==> src/rtl/dpwm_deadtime.sv <==
// rtl/dpwm_deadtime.sv - counter-comparator DPWM with dead-time gate sequencing
//
// Purpose: turns the dithered duty word into complementary high-side and
// low-side gate drives for a synchronous buck stage. The gates are kept
// non-overlapping, with DT clk_in cycles of dead time on each transition.
//
// Parameters:
//   N    - duty word / period counter width; period = 2^N clk_in cycles
//   DT   - dead time in clk_in cycles (1..7)
//   DMAX - maximum duty clamp (0..2^N-1)
//
// Ports:
//   clk_in       in   fast DPWM clock, rising edge
//   rst          in   asynchronous active-high reset
//   en           in   converter run enable (synchronous)
//   duty_in      in   [N-1:0] duty command, sampled in the cnt = 2^N-1 cycle
//   period_start out  high for the cnt = 0 cycle while running
//   pwm_raw      out  PWM before dead-time insertion
//   hs_gate      out  high-side switch drive
//   ls_gate      out  low-side switch drive
//   duty_lat     out  [N-1:0] duty value in use for the current period

module dpwm_deadtime #(
  parameter int N    = 6,
  parameter int DT   = 2,
  parameter int DMAX = 60
) (
  input  logic         clk_in,
  input  logic         rst,
  input  logic         en,
  input  logic [N-1:0] duty_in,
  output logic         period_start,
  output logic         pwm_raw,
  output logic         hs_gate,
  output logic         ls_gate,
  output logic [N-1:0] duty_lat
);

  localparam logic [N-1:0] CNT_MAX = '1;
  localparam logic [N-1:0] DMAX_W  = N'(DMAX);
  localparam logic [2:0]   DT_LOAD = 3'(DT - 1);

  typedef enum logic [2:0] {
    S_OFF,
    S_LS_ON,
    S_DT_LH,
    S_HS_ON,
    S_DT_HL
  } state_t;

  logic [N-1:0] cnt_q, cnt_d;
  logic [N-1:0] duty_lat_q, duty_lat_d;
  logic [2:0]   dt_cnt_q, dt_cnt_d;
  state_t       state_q, state_d;
  logic         hs_q, ls_q;

  // Period counter and duty latch. The duty word is captured only on the
  // edge that closes a period, so mid-period changes never alter a pulse.
  always_comb begin
    cnt_d      = cnt_q;
    duty_lat_d = duty_lat_q;
    if (!en) begin
      cnt_d      = '0;
      duty_lat_d = '0;
    end else begin
      cnt_d = cnt_q + 1'b1;
      if (cnt_q == CNT_MAX) begin
        duty_lat_d = (duty_in > DMAX_W) ? DMAX_W : duty_in;
      end
    end
  end

  // Rst is folded into period_start because en may already be high while
  // reset is asserted; every other output is zero from the cleared registers.
  assign pwm_raw      = en & (cnt_q < duty_lat_q);
  assign period_start = en & ~rst & (cnt_q == '0);

  // Gate sequencer. A pwm_raw reversal during a dead-time interval returns
  // straight to the gate that was on, so a short pulse never turns on the
  // opposite switch.
  always_comb begin
    state_d  = state_q;
    dt_cnt_d = dt_cnt_q;
    if (!en) begin
      state_d  = S_OFF;
      dt_cnt_d = '0;
    end else begin
      unique case (state_q)
        S_OFF: begin
          state_d = S_LS_ON;
        end
        S_LS_ON: begin
          if (pwm_raw) begin
            state_d  = S_DT_LH;
            dt_cnt_d = DT_LOAD;
          end
        end
        S_DT_LH: begin
          if (!pwm_raw) begin
            state_d = S_LS_ON;
          end else if (dt_cnt_q == '0) begin
            state_d = S_HS_ON;
          end else begin
            dt_cnt_d = dt_cnt_q - 1'b1;
          end
        end
        S_HS_ON: begin
          if (!pwm_raw) begin
            state_d  = S_DT_HL;
            dt_cnt_d = DT_LOAD;
          end
        end
        S_DT_HL: begin
          if (pwm_raw) begin
            state_d = S_HS_ON;
          end else if (dt_cnt_q == '0) begin
            state_d = S_LS_ON;
          end else begin
            dt_cnt_d = dt_cnt_q - 1'b1;
          end
        end
        default: begin
          state_d  = S_OFF;
          dt_cnt_d = '0;
        end
      endcase
    end
  end

  always_ff @(posedge clk_in or posedge rst) begin
    if (rst) begin
      cnt_q      <= '0;
      duty_lat_q <= '0;
      dt_cnt_q   <= '0;
      state_q    <= S_OFF;
      hs_q       <= 1'b0;
      ls_q       <= 1'b0;
    end else begin
      cnt_q      <= cnt_d;
      duty_lat_q <= duty_lat_d;
      dt_cnt_q   <= dt_cnt_d;
      state_q    <= state_d;
      // Gate flops mirror the state register so the drives are glitch-free.
      hs_q       <= (state_d == S_HS_ON);
      ls_q       <= (state_d == S_LS_ON);
    end
  end

  assign hs_gate  = hs_q;
  assign ls_gate  = ls_q;
  assign duty_lat = duty_lat_q;

endmodule

==> config.mk <==
export PLATFORM = asap7
export DESIGN_NAME = dpwm_deadtime
export DESIGN_NICKNAME = d
export VERILOG_FILES = /design/src/rtl/dpwm_deadtime.sv
export SDC_FILE = /design/constraint.sdc
export NUM_CORES = 1
export LEC_CHECK = 0
export BUFFER_PORTS_ARGS = -buffer_cell BUFx2_ASAP7_75t_R
export CAP_MARGIN = 20
export CORE_ASPECT_RATIO = 1.1
export CORE_MARGIN = 1.2
export CORE_UTILIZATION = 40
export CORNER = WC
export DETAILED_ROUTE_END_ITERATION = 12
export SLEW_MARGIN = 15
export SYNTH_ARGS = -nofsm -noshare
export SYNTH_HDL_FRONTEND = slang
export SYNTH_SLANG_ARGS = --single-unit
==> constraint.sdc <==
# times in ps, capacitances in fF
create_clock -name clk_in -period 505 [get_ports clk_in]
set_clock_uncertainty 10 [all_clocks]
set_input_delay 25.25 -clock clk_in [delete_from_list [all_inputs] [get_ports clk_in]]
set_output_delay 25.25 -clock clk_in [all_outputs]
set_load 1 [all_outputs]
Word-level counts from Yosys, hierarchy flattened
Index checks and enable logic that the tools add are counted.
W data, S select, Z words.
Word-level totals
  bits in writable memories: 0
  bits in latches: 0
  bits in registers: 20
  word-level logic and storage cells: 50
  memories kept: 0
  output and inout port bits: 10
  memory bits (read-only): 0
Operators by class
  $lt $le $gt $ge: 2
  divide/modulo/power cells: 0
  shift operators: 0
  $mul: 0
  mux-type cells: 19
  reductions and logical operators: 4
  eq/ne operators: 13
  bitwise logic cells: 4
  $add $sub $neg: 2
Operators by type and width (count)
  $mux W3: 13
  $pmux W3 S5: 2
  $mux W6: 4
  $ne A3 B3 Y1 const B: 4
  $eq A3 B2 Y1 const B: 3
  $add A6 B1 Y6 const B: 1
  $eq A3 B1 Y1 const B: 2
  $eq A6 B6 Y1 const B: 1
  $gt A6 B6 Y1 const B: 1
  $logic_not A3 Y1: 2
  $logic_not A6 Y1: 1
  $lt A6 B6 Y1: 1
  $reduce_and A5 Y1: 1
  $and A1 B1 Y1: 3
  $eq A3 B3 Y1 const B: 1
  $sub A3 B1 Y3 const B: 1
  $ne A2 B1 Y1 const B: 1
  $ne A2 B2 Y1 const B: 1
  $not A1 Y1: 1

Logic depth before layout (Yosys ltp)
Gate-level depths: netlist of run 1.
  depth in word-level cells: 6
  gate-level depth with buffers: 9
  gate-level depth less buffers: 8

Least setup slack after synthesis of run 1
OpenSTA, ideal clock, no wires.
  path kind: register -> register
  start point: register cnt_q[1]
  end point: register dt_cnt_q[1]
  clock period less this slack: 487.4 ps
  stages on the path, launching flop included: 9
  setup slack: 17.6 ps
  arrival time: 437.2 ps
  path buffers: 0
  library setup time: 40.2 ps
  cell sequence: DFFASRHQNx1 > INVx2 > OA211x2 > OR3x1 > AO222x2 > AOI211x1 > INVx3 > OR3x1 > OAI21x1
Between the ends
  cells in the longest elaborated chain, start to end: 4
  elaborated cells on any way between the ends: 7
  classes of those cells: order compare: 1; eq/ne: 4; bitwise: 1; reduce/logical: 1
RTL lines
  from (decl): line 51  | logic [N-1:0] cnt_q, cnt_d;
  from (signal assigned): line 139  | cnt_q <= cnt_d;
  $lt A6 B6 Y1 (*): line 75  | assign pwm_raw = en & (cnt_q < duty_lat_q);
  $and A1 B1 Y1 (*): line 75
  $ne A3 B3 Y1 (no source line)
  $reduce_and A5 Y1 (no source line) (*)
  to (signal assigned): line 141  | dt_cnt_q <= dt_cnt_d;
  to (decl): line 53  | logic [2:0] dt_cnt_q, dt_cnt_d;
Every way passes the cells marked *; elsewhere a longest branch is shown, timed or not.
A chain may end at the register's enable or synchronous reset.

Worst setup path after layout of run 1
  start point: register cnt_q[1]
  end point: register duty_lat_q[1], in the netlist duty_lat[1]
Between the ends
  cells in the longest elaborated chain, start to end: 2
RTL lines
  $eq A6 B6 Y1: line 67  | if (cnt_q == CNT_MAX) begin
  $ne A2 B1 Y1 (no source line)
  to (signal assigned): line 140  | duty_lat_q <= duty_lat_d;
  to (decl): line 52  | logic [N-1:0] duty_lat_q, duty_lat_d;
No other way between the ends.

==> results of run 1 <==
-- final cells by class --
class	instances	area share [%]
Clock buffer	3	1.015
Inverter	20	4.398
Multi-Input combinational cell	74	36.67
Sequential cell	20	35.18
Tap cell	48	6.495
Tie cell	20	4.060
Timing Repair Buffer	36	12.18
-- per-layer routing --
| metal | track usage [%] | vias to the layer above |
|---|---|---|
| M7 | 0 | - |
| M6 | 0 | 0 |
| M4 | 1.722 | 6 |
| M5 | 2.279 | 0 |
| M3 | 9.875 | 74 |
| M1 | - | 495 |
| M2 | 11.52 | 697 |
-- registers in the layout, indices dropped and copies added (netlist names) --
| name | flops |
|---|---|
| dt_cnt_q | 3 |
| ls_gate | 1 |
| cnt_q | 6 |
| state_q | 3 |
| hs_gate | 1 |
| duty_lat | 6 |
-- layout by cell type (no fill, tap or decap), types with 2 or more instances in the layout --
master / netlist / routed
AND2x2: 6 / 6
AND3x1: 11 / 11
AND4x1: 3 / 3
AO21x1: 10 / 10
AO221x1: 2 / 2
AOI21x1: 4 / 4
BUFx2: 2 / 39
DFFASRHQNx1: 20 / 20
INVx1: 16 / 16
INVx2: 3 / 3
NAND2x1: 5 / 5
NOR2x1: 4 / 4
OA211x2: 3 / 3
OA21x2: 3 / 3
OAI21x1: 2 / 2
OR2x2: 2 / 2
OR3x1: 6 / 6
TIEHIx1: 1 / 20
XOR2x2: 4 / 4
-- timing repair --
action / CTS / global route
hold buffers: 7 / 0
setup buffers: 0 / 0
hold endpoints to repair: 25 / 0
-- logic make-up after synthesis --
logic type             Yosys count
XOR/XNOR                         4
AND/OR/NAND/NOR                 39
AO/OA/AOI/OAI                   31
other                            1
flip-flops                      20
buffers and inverters           24
-- worst paths after layout --
check	start	cells after the start	slack [ps]	endpoint
setup / recovery	cnt_q[1]	7	28	duty_lat[1]
max in group asynchronous	rst	4	419	duty_lat[3]
hold / removal	duty_in[0]	4	15	duty_lat[0]
min in group asynchronous	rst	4	26	state_q[2]
hold reg to reg	dt_cnt_q[2]	1	71	dt_cnt_q[2]
setup reg to reg	cnt_q[1]	7	28	duty_lat[1]
-- critical path, stage by stage, from the launching register on --
cell	delay [ps]
DFFASRHQNx1	107
BUFx2	45
OR3x1	61
OR2x2	48
OR3x1	59
NAND2x1	45
AND4x1	55
AO21x1	26
-- report_power, final --
group,internal (W),total (W),leakage [nW],switching (W)
Combinational,0.0000188,0.0000371,159,0.0000181
Sequential,0.0000308,0.0000348,40.6,0.00000390
Clock,0.00000482,0.0000152,2.83,0.0000104
Total,0.0000545,0.0000872,202,0.0000325
-- per-stage QoR --
step | area, um2 | setup slack, ps | hold slack [ps] | util (%)
after floorplan | 17.69 | 17.65 | 42.33 | -
after global placement | 20.82 | 36.67 | 70.16 | 52.65
after detailed placement | 20.82 | 32.00 | 70.82 | 52.65
after CTS | 21.55 | 29.68 | 12.12 | 54.50
after global routing | 21.55 | 11.00 | 10.77 | 54.50
final | 21.55 | 27.67 | 15.24 | 54.50
==> flow_summary.json, run 1 <==
{
  "setup_violations": 0,
  "yosysTopAreaCell": "DFFASRHQNx1",
  "end_kind": "flop",
  "synth_most_common_cell": "DFFASRHQNx1",
  "hpwl_um": 245.4,
  "syn_avg_cell_area_um2": 0.1416,
  "status": "finished, final reports clean",
  "dr_wl_m4_um": 30,
  "seq_area_um2": 7.582,
  "multi_input_comb_area_um2": 7.902,
  "worst_pin_slew_ps": 128.2,
  "fin_nets": 184,
  "synth-xor-area-share_pct": 3.806,
  "die_h_um": 9.208,
  "rsz0062_at_grt": "false",
  "core_um2": 39.54,
  "ys.warnings.count": 1,
  "crit_arrival_ps": 514,
  "drive_above_1_share_pct": 37.57,
  "relSlewSlack_pct": 59.93,
  "io_buffers": 18,
  "synthAdderAreaFrac_pct": 0,
  "maxSlewViolCount": 0,
  "synth_comb_area_leader": "compound AO/OA/AOI/OAI gates",
  "synth-simple-area-share_pct": 21.11,
  "start_util_pct": 42.62,
  "power_density_mw_per_mm2": 4044,
  "hold_path_class": "input port to flop",
  "grt_overflow": 0,
  "drt-wirelength-per-cell_um": 1.398,
  "drtIter0Drc": 24,
  "vias": 1272,
  "track_usage_pct": 5.208,
  "min_period_ps": 477.3,
  "wl_um": 309,
  "drt-vias-per-instance": 5.756,
  "tritoncts": "built",
  "timing.final.crit_share_pct": 94.52,
  "numCtsBuffers": 3,
  "start_kind": "flop",
  "antenna_left": 0,
  "setup_tns_ps": 0,
  "ios": 19,
  "grt_pass1_vias": 1241,
  "max_freq_mhz": 2095,
  "post-route-drc-count": 0,
  "dieArea_um2": 79.09,
  "gp_congestion": 0.4922,
  "routed.top_layer": "M5",
  "drv_cap": 0,
  "fp.dieW_um": 8.589,
  "placed_cells": 211,
  "clock_sinks": 20,
  "synthCells": 119,
  "grt_first_pass_wirelength_um": 548,
  "ys.flop_type": "DFFASRHQNx1",
  "yosysUniqueCellTypes": 31,
  "peakVddDrop_v": 0.0007127,
  "power.leakage_nw": 202.3,
  "synth_compound_area_share_pct": 21.97,
  "cts_root_buf": "BUFx2",
  "worstPathRequired_ps": 541,
  "stdcell_count": 221,
  "grt_max_degree": 21,
  "synthArstFlopShare_pct": 100.0,
  "yosysTopAreaCellShare_pct": 44.98,
  "crit_path_max_fanout": 6,
  "clk_latency_ps": 66,
  "ys_ff_latch": 20,
  "finalHoldViolations": 0,
  "cts_max_level": 1,
  "wl_m3_um": 147,
  "rows": 24,
  "yosys-top-cells-area": "DFFASRHQNx1 (45%), AND3x1 (5.7%), AO21x1 (5.2%)",
  "m2Wirelength_um": 123,
  "ctsResizeCount": 0,
  "yosys-top-cells-count": "DFFASRHQNx1 (20), INVx1 (16), AND3x1 (11)",
  "antennaDiodeCount": 0,
  "syn_to_final_growth_pct": 27.86,
  "cts_buffer_depth": 2,
  "clk_pin_slew_worst_paths_ps": 48,
  "yosysSeqAreaShare_pct": 44.98,
  "netlist_area_um2": 16.85,
  "n_fill_cell": 226,
  "path_class": "flop to flop",
  "first_pass_iters": 3,
  "power_w": 0.00008715
}
Note: power is estimated with default switching activity, not from simulation.
==> run 2, diff against run 1 <==
Settings changed: CORE_UTILIZATION 40 to 55, PLACE_DENSITY from default to 0.78.
==> run 2 against run 1 <==
  * Total power increased by 7.3%
  * Combinational power increased by 1%
  * Worst hold slack got worse by 1.2 ps
  * Utilization increased by 22 points
  * Flip-flop and latch count unchanged
  * Global-route usage increased by 1.6 points
  * Final cell count decreased by 3.6%
  * Via count decreased by 1.3%
  * Worst setup slack got worse by 11 ps
  * Critical path type unchanged
  * Critical endpoint is now duty_lat[0]
==> flow_summary.json, run 2 (synthesis gave the netlist of run 1 again) <==
{
  "p_switching_w": 0.00003380,
  "worst_path_max_delay_cell": "DFFASRHQNx1",
  "relSlewSlack_pct": 57.77,
  "grt_first_pass_wirelength_um": 549,
  "drtIter0Drc": 51,
  "wl_um": 332,
  "grt_overflow": 0,
  "status": "finished, final reports clean",
  "core_um2": 27.99,
  "setup_violations": 0,
  "cts_buffer_depth": 2,
  "io_buffers": 18,
  "p_sw_share_pct": 36.13,
  "vias": 1255,
  "drt-wirelength-per-cell_um": 1.559,
  "end_kind": "flop",
  "slowest_delay_ps": 112,
  "hold_path_class": "input port to flop",
  "setup_ws_ps": 16.32,
  "grt_pass1_vias": 1261,
  "final_core_util_pct": 76.51,
  "max_freq_mhz": 2046,
  "dr_wl_m4_um": 25,
  "grt_max_degree": 21,
  "n_fill_cell": 151,
  "cts_root_buf": "BUFx2",
  "worst_pin_slew_ps": 135.2,
  "path_cells": "BUFx2 > OR3x1 > OR2x2 > OR3x1 > NAND2x1 > AND4x1 > AO21x1",
  "cts_max_level": 1,
  "final_common_cell": "BUFx2",
  "crit_arrival_ps": 523,
  "min_period_ps": 488.7,
  "antennaDiodeCount": 0,
  "clock_sinks": 20,
  "dieArea_um2": 63.01,
  "post-route-drc-count": 0,
  "tritoncts": "built",
  "ios": 19,
  "place_ws_ps": 32.14,
  "path_class": "flop to flop",
  "drt-vias-per-instance": 5.892,
  "worstPathRequired_ps": 539,
  "numCtsBuffers": 3,
  "clk_latency_ps": 69,
  "start_util_pct": 60.21,
  "routed.top_layer": "M5",
  "fp.dieW_um": 7.678,
  "syn_to_final_growth_pct": 27.08,
  "power_density_mw_per_mm2": 4368,
  "wl_m3_um": 195,
  "timing.final.crit_share_pct": 96.77,
  "hpwl_um": 261.9,
  "die_h_um": 8.206,
  "power_frac_seq_pct": 37.3,
  "crit_path_max_fanout": 6,
  "p_clk_share_pct": 22.6,
  "maxSlewViolCount": 0,
  "antenna_left": 0,
  "cpMostUsedCell": "OR3x1",
  "combPwrFrac_pct": 40.2,
  "drive_above_1_share_pct": 37.57,
  "rows": 20,
  "first_pass_iters": 4,
  "power.leakage_nw": 204.7,
  "setup_tns_ps": 0,
  "m2Wirelength_um": 104,
  "layout_common_cells": "BUFx2 (38), DFFASRHQNx1 (20), TIEHIx1 (20)",
  "peakVddDrop_v": 0.002890,
  "track_usage_pct": 6.792,
  "ctsResizeCount": 0,
  "start_kind": "flop",
  "finalHoldViolations": 0,
  "gp_congestion": 0.4910,
  "clk_pin_slew_worst_paths_ps": 52,
  "rsz0062_at_grt": "false",
  "internal_power_w": 0.00005954,
  "fin_nets": 183,
  "power_w": 0.00009355,
  "drv_cap": 0
}
==> run 2: cell types whose count changed in the layout (fill, tap and decap cells not counted) <==
cell   before  now
BUFx8       0    1
BUFx2      39   38
==> run 2: per-layer routing <==
layer  vias to the layer above  global-route usage (%)
M1                         494                       -
M2                         698                   11.96
M3                          56                   16.51
M4                           7                   2.559
M5                           0                   1.536
M6                           0                       0
M7                           -                       0
==> run 2: repair_timing <==
| item | in CTS | in global routing |
|---|---|---|
| hold endpoints to repair | 17 | 0 |
| setup endpoints to repair | 0 | 0 |
| setup buffers | 0 | 0 |
| hold buffers | 7 | 0 |
==> run 2: path summary, 6_finish.rpt <==
| kind | start | endpoint | cells after the start | slack [ps] |
|---|---|---|---|---|
| min in group asynchronous | rst | cnt_q[0] | 4 | 25 |
| hold / removal | en | dt_cnt_q[0] | 4 | 14 |
| max in group asynchronous | rst | duty_lat[1] | 4 | 416 |
| hold reg to reg | dt_cnt_q[2] | dt_cnt_q[2] | 1 | 70 |
| setup / recovery | cnt_q[1] | duty_lat[0] | 7 | 16 |
| setup reg to reg | cnt_q[1] | duty_lat[0] | 7 | 16 |
==> run 2: layout make-up <==
type / instances / area [um2] / area share [%]
multi-input combinational: 74 / 7.902 / 36.90
sequential: 20 / 7.582 / 35.40
timing repair buffer: 35 / 2.552 / 11.91
tap: 40 / 1.166 / 5.446
inverter: 20 / 0.9477 / 4.425
tie: 20 / 0.8748 / 4.084
clock buffer: 4 / 0.3937 / 1.838
==> run 2: critical path, delay by kind of cell, from the launching register on <==
| family | cells | cell delay [ps] |
|---|---|---|
| AOI/OAI and AO/OA | 1 | 27 |
| buffers and inverters | 1 | 47 |
| DFF | 1 | 112 |
| and+or+nand+nor | 5 | 268 |
==> run 2: power groups by stage <==
stage          sequential [W]   clock, W  combinational (W)
2_1_floorplan       0.0000366          0          0.0000274
3_5_place_dp        0.0000357          0          0.0000366
5_1_grt             0.0000353  0.0000223          0.0000396
4_1_cts             0.0000349  0.0000212          0.0000375
6_report            0.0000349  0.0000211          0.0000376
3_3_place_gp        0.0000357          0          0.0000357
==> run 2: stage by stage <==
stage / instance area (um2) / hold slack (ps) / cells
after floorplan: 17.69 / 42.33 / 138
after global placement: 20.51 / 70.38 / 202
after detailed placement: 20.51 / 70.96 / 202
after CTS: 21.42 / 12.82 / 213
after global routing: 21.42 / 11.15 / 213
final: 21.42 / 14.04 / 213
==> run 3, diff against run 2 <==
Settings changed: CELL_PAD_IN_SITES_DETAIL_PLACEMENT from default to 0, CELL_PAD_IN_SITES_GLOBAL_PLACEMENT from default to 1, CORE_UTILIZATION 55 to 45, PLACE_DENSITY 0.78 to default, PLACE_DENSITY_LB_ADDON from default to 0.1.
==> run 3 against run 2 <==
  * Non-clock buffer count is 1 higher
  * Global-route usage fell by 0.94 points
  * Register-to-register slack better by 14 ps
  * Critical path depth unchanged
  * Worst hold slack got worse by 2.8 ps
  * Via count grew 0.96%
  * Die area is 15% higher
  * Fmax increased by 3.0%
  * Cell area up 0.34%
  * Largest cell class unchanged
  * Highest routed layer unchanged
==> flow_summary.json, run 3 (synthesis gave the netlist of run 1 again) <==
{
  "antennaDiodeCount": 0,
  "r2r_cells": 7,
  "clk_pin_slew_worst_paths_ps": 53,
  "path_cells": "BUFx2 > OR3x1 > OR2x2 > OR3x1 > NAND2x1 > AND4x1 > AO21x1",
  "start_kind": "flop",
  "whs_path_depth": 4,
  "first_pass_iters": 2,
  "numCtsBuffers": 3,
  "grt_first_pass_wirelength_um": 548,
  "cts_max_level": 1,
  "cts_buffer_depth": 2,
  "end_kind": "flop",
  "setup_violations": 0,
  "drv_cap": 0,
  "timing.final.crit_share_pct": 93.94,
  "rsz0062_at_grt": "false",
  "hold_path_class": "input port to flop",
  "finalHoldViolations": 0,
  "track_usage_pct": 5.852,
  "worstPathBufferInverterCount": 1,
  "cpMostUsedCell": "OR3x1",
  "clock_sinks": 20,
  "path_class": "flop to flop",
  "use_m4_pct": 2.221,
  "start_util_pct": 46.97,
  "gr-usage-m3_pct": 14.07,
  "final_core_util_pct": 59.89,
  "cp.depth": 7,
  "hold_slack_ps": 11.22,
  "clk_latency_ps": 69,
  "wl_um": 323,
  "grt_use_m2_pct": 10.09,
  "core_um2": 35.88,
  "crit_path_max_fanout": 6,
  "maxSlewViolCount": 0,
  "antenna_left": 0,
  "tritoncts": "built",
  "power_density_mw_per_mm2": 4103,
  "grt_max_degree": 21,
  "vias": 1267,
  "max_freq_mhz": 2108,
  "io_buffers": 18,
  "fp.dieW_um": 8.235,
  "final_common_cell": "BUFx2",
  "status": "finished, final reports clean",
  "drive_above_1_share_pct": 37.57,
  "crit_arrival_ps": 514,
  "drt-vias-per-instance": 5.785,
  "die_h_um": 8.819,
  "grt_busiest_layer": "M3",
  "critPathTopFamily": "simple AND/OR/NAND/NOR gates",
  "slowest_delay_ps": 108,
  "syn_to_final_growth_pct": 27.51,
  "relSlewSlack_pct": 58.36,
  "grt_overflow": 0,
  "setup_tns_ps": 0,
  "grt_pass1_vias": 1283,
  "worstPathRequired_ps": 545,
  "n_fill_cell": 193,
  "hpwl_um": 252.1,
  "gp_congestion": 0.4855,
  "power.leakage_nw": 202.3,
  "cts_root_buf": "BUFx2",
  "worst_pin_slew_ps": 133.2,
  "seq_area_um2": 7.582,
  "peakVddDrop_v": 0.002830,
  "rows": 23,
  "drtIter0Drc": 5,
  "layout_common_cells": "BUFx2 (39), DFFASRHQNx1 (20), TIEHIx1 (20)",
  "worst_path_max_delay_cell": "DFFASRHQNx1",
  "dieArea_um2": 72.62,
  "multi_input_comb_area_um2": 7.902,
  "ios": 19,
  "fin_nets": 184,
  "drt-wirelength-per-cell_um": 1.475,
  "post-route-drc-count": 0,
  "min_period_ps": 474.4
}
[run 3: cell types whose count changed in the layout (fill, tap and decap cells not counted)]
cell and delta:
BUFx2 +1, BUFx8 -1
[run 3: per-stage QoR]
step / cell area [um2] / setup slack (ps) / power (W) / cells
3_3_place_gp: 20.76 / 37.45 / 0.00007175 / 209
2_1_floorplan: 17.69 / 17.65 / 0.00006404 / 138
5_1_grt: 21.49 / 21.45 / 0.00009165 / 219
3_5_place_dp: 20.76 / 34.32 / 0.00007219 / 209
6_report: 21.49 / 30.62 / 0.00008818 / 219
4_1_cts: 21.49 / 31.15 / 0.00008822 / 219
[run 3: worst paths after layout]
check / startpoint / slack (ps) / end
max: cnt_q[1] / 31 / duty_lat[1]
min: duty_in[0] / 11 / duty_lat[0]
max reg2reg: cnt_q[1] / 31 / duty_lat[1]
min reg2reg: dt_cnt_q[2] / 72 / dt_cnt_q[2]
max in group asynchronous: rst / 422 / duty_lat[5]
min in group asynchronous: rst / 22 / dt_cnt_q[0]
[run 3: cell type report]
cell class                      count  area share, %
Clock buffer                        3          1.018
Inverter                           20          4.410
Multi-Input combinational cell     74          36.77
Sequential cell                    20          35.28
Tap cell                           46          6.242
Tie cell                           20          4.071
Timing Repair Buffer               36          12.21
[run 3: metal layers]
metal / wire, um / vias up / part of all wire, %
M5: 5 / 0 / 1.5
M3: 185 / 50 / 57
M7: 0 / - / 0
M6: 0 / 0 / 0
M2: 109 / 715 / 34
M1: - / 495 / -
M4: 23 / 7 / 7.1
[run 3: power by group]
part           switching (W)  leakage [nW]  internal (W)
combinational      0.0000185           159     0.0000188
sequential        0.00000383          40.6     0.0000308
clock              0.0000112          2.83    0.00000483
total              0.0000335           202     0.0000545
[run 3: tightest hold or removal path: stages]
cell and delay, ps:
BUFx2 23, BUFx2 26, AND4x1 22, AO21x1 26
[run 3: timing repair]
action,in CTS,in global routing
hold endpoints to repair,26,0
setup buffers,0,0
gates resized for setup,0,0
hold buffers,7,0
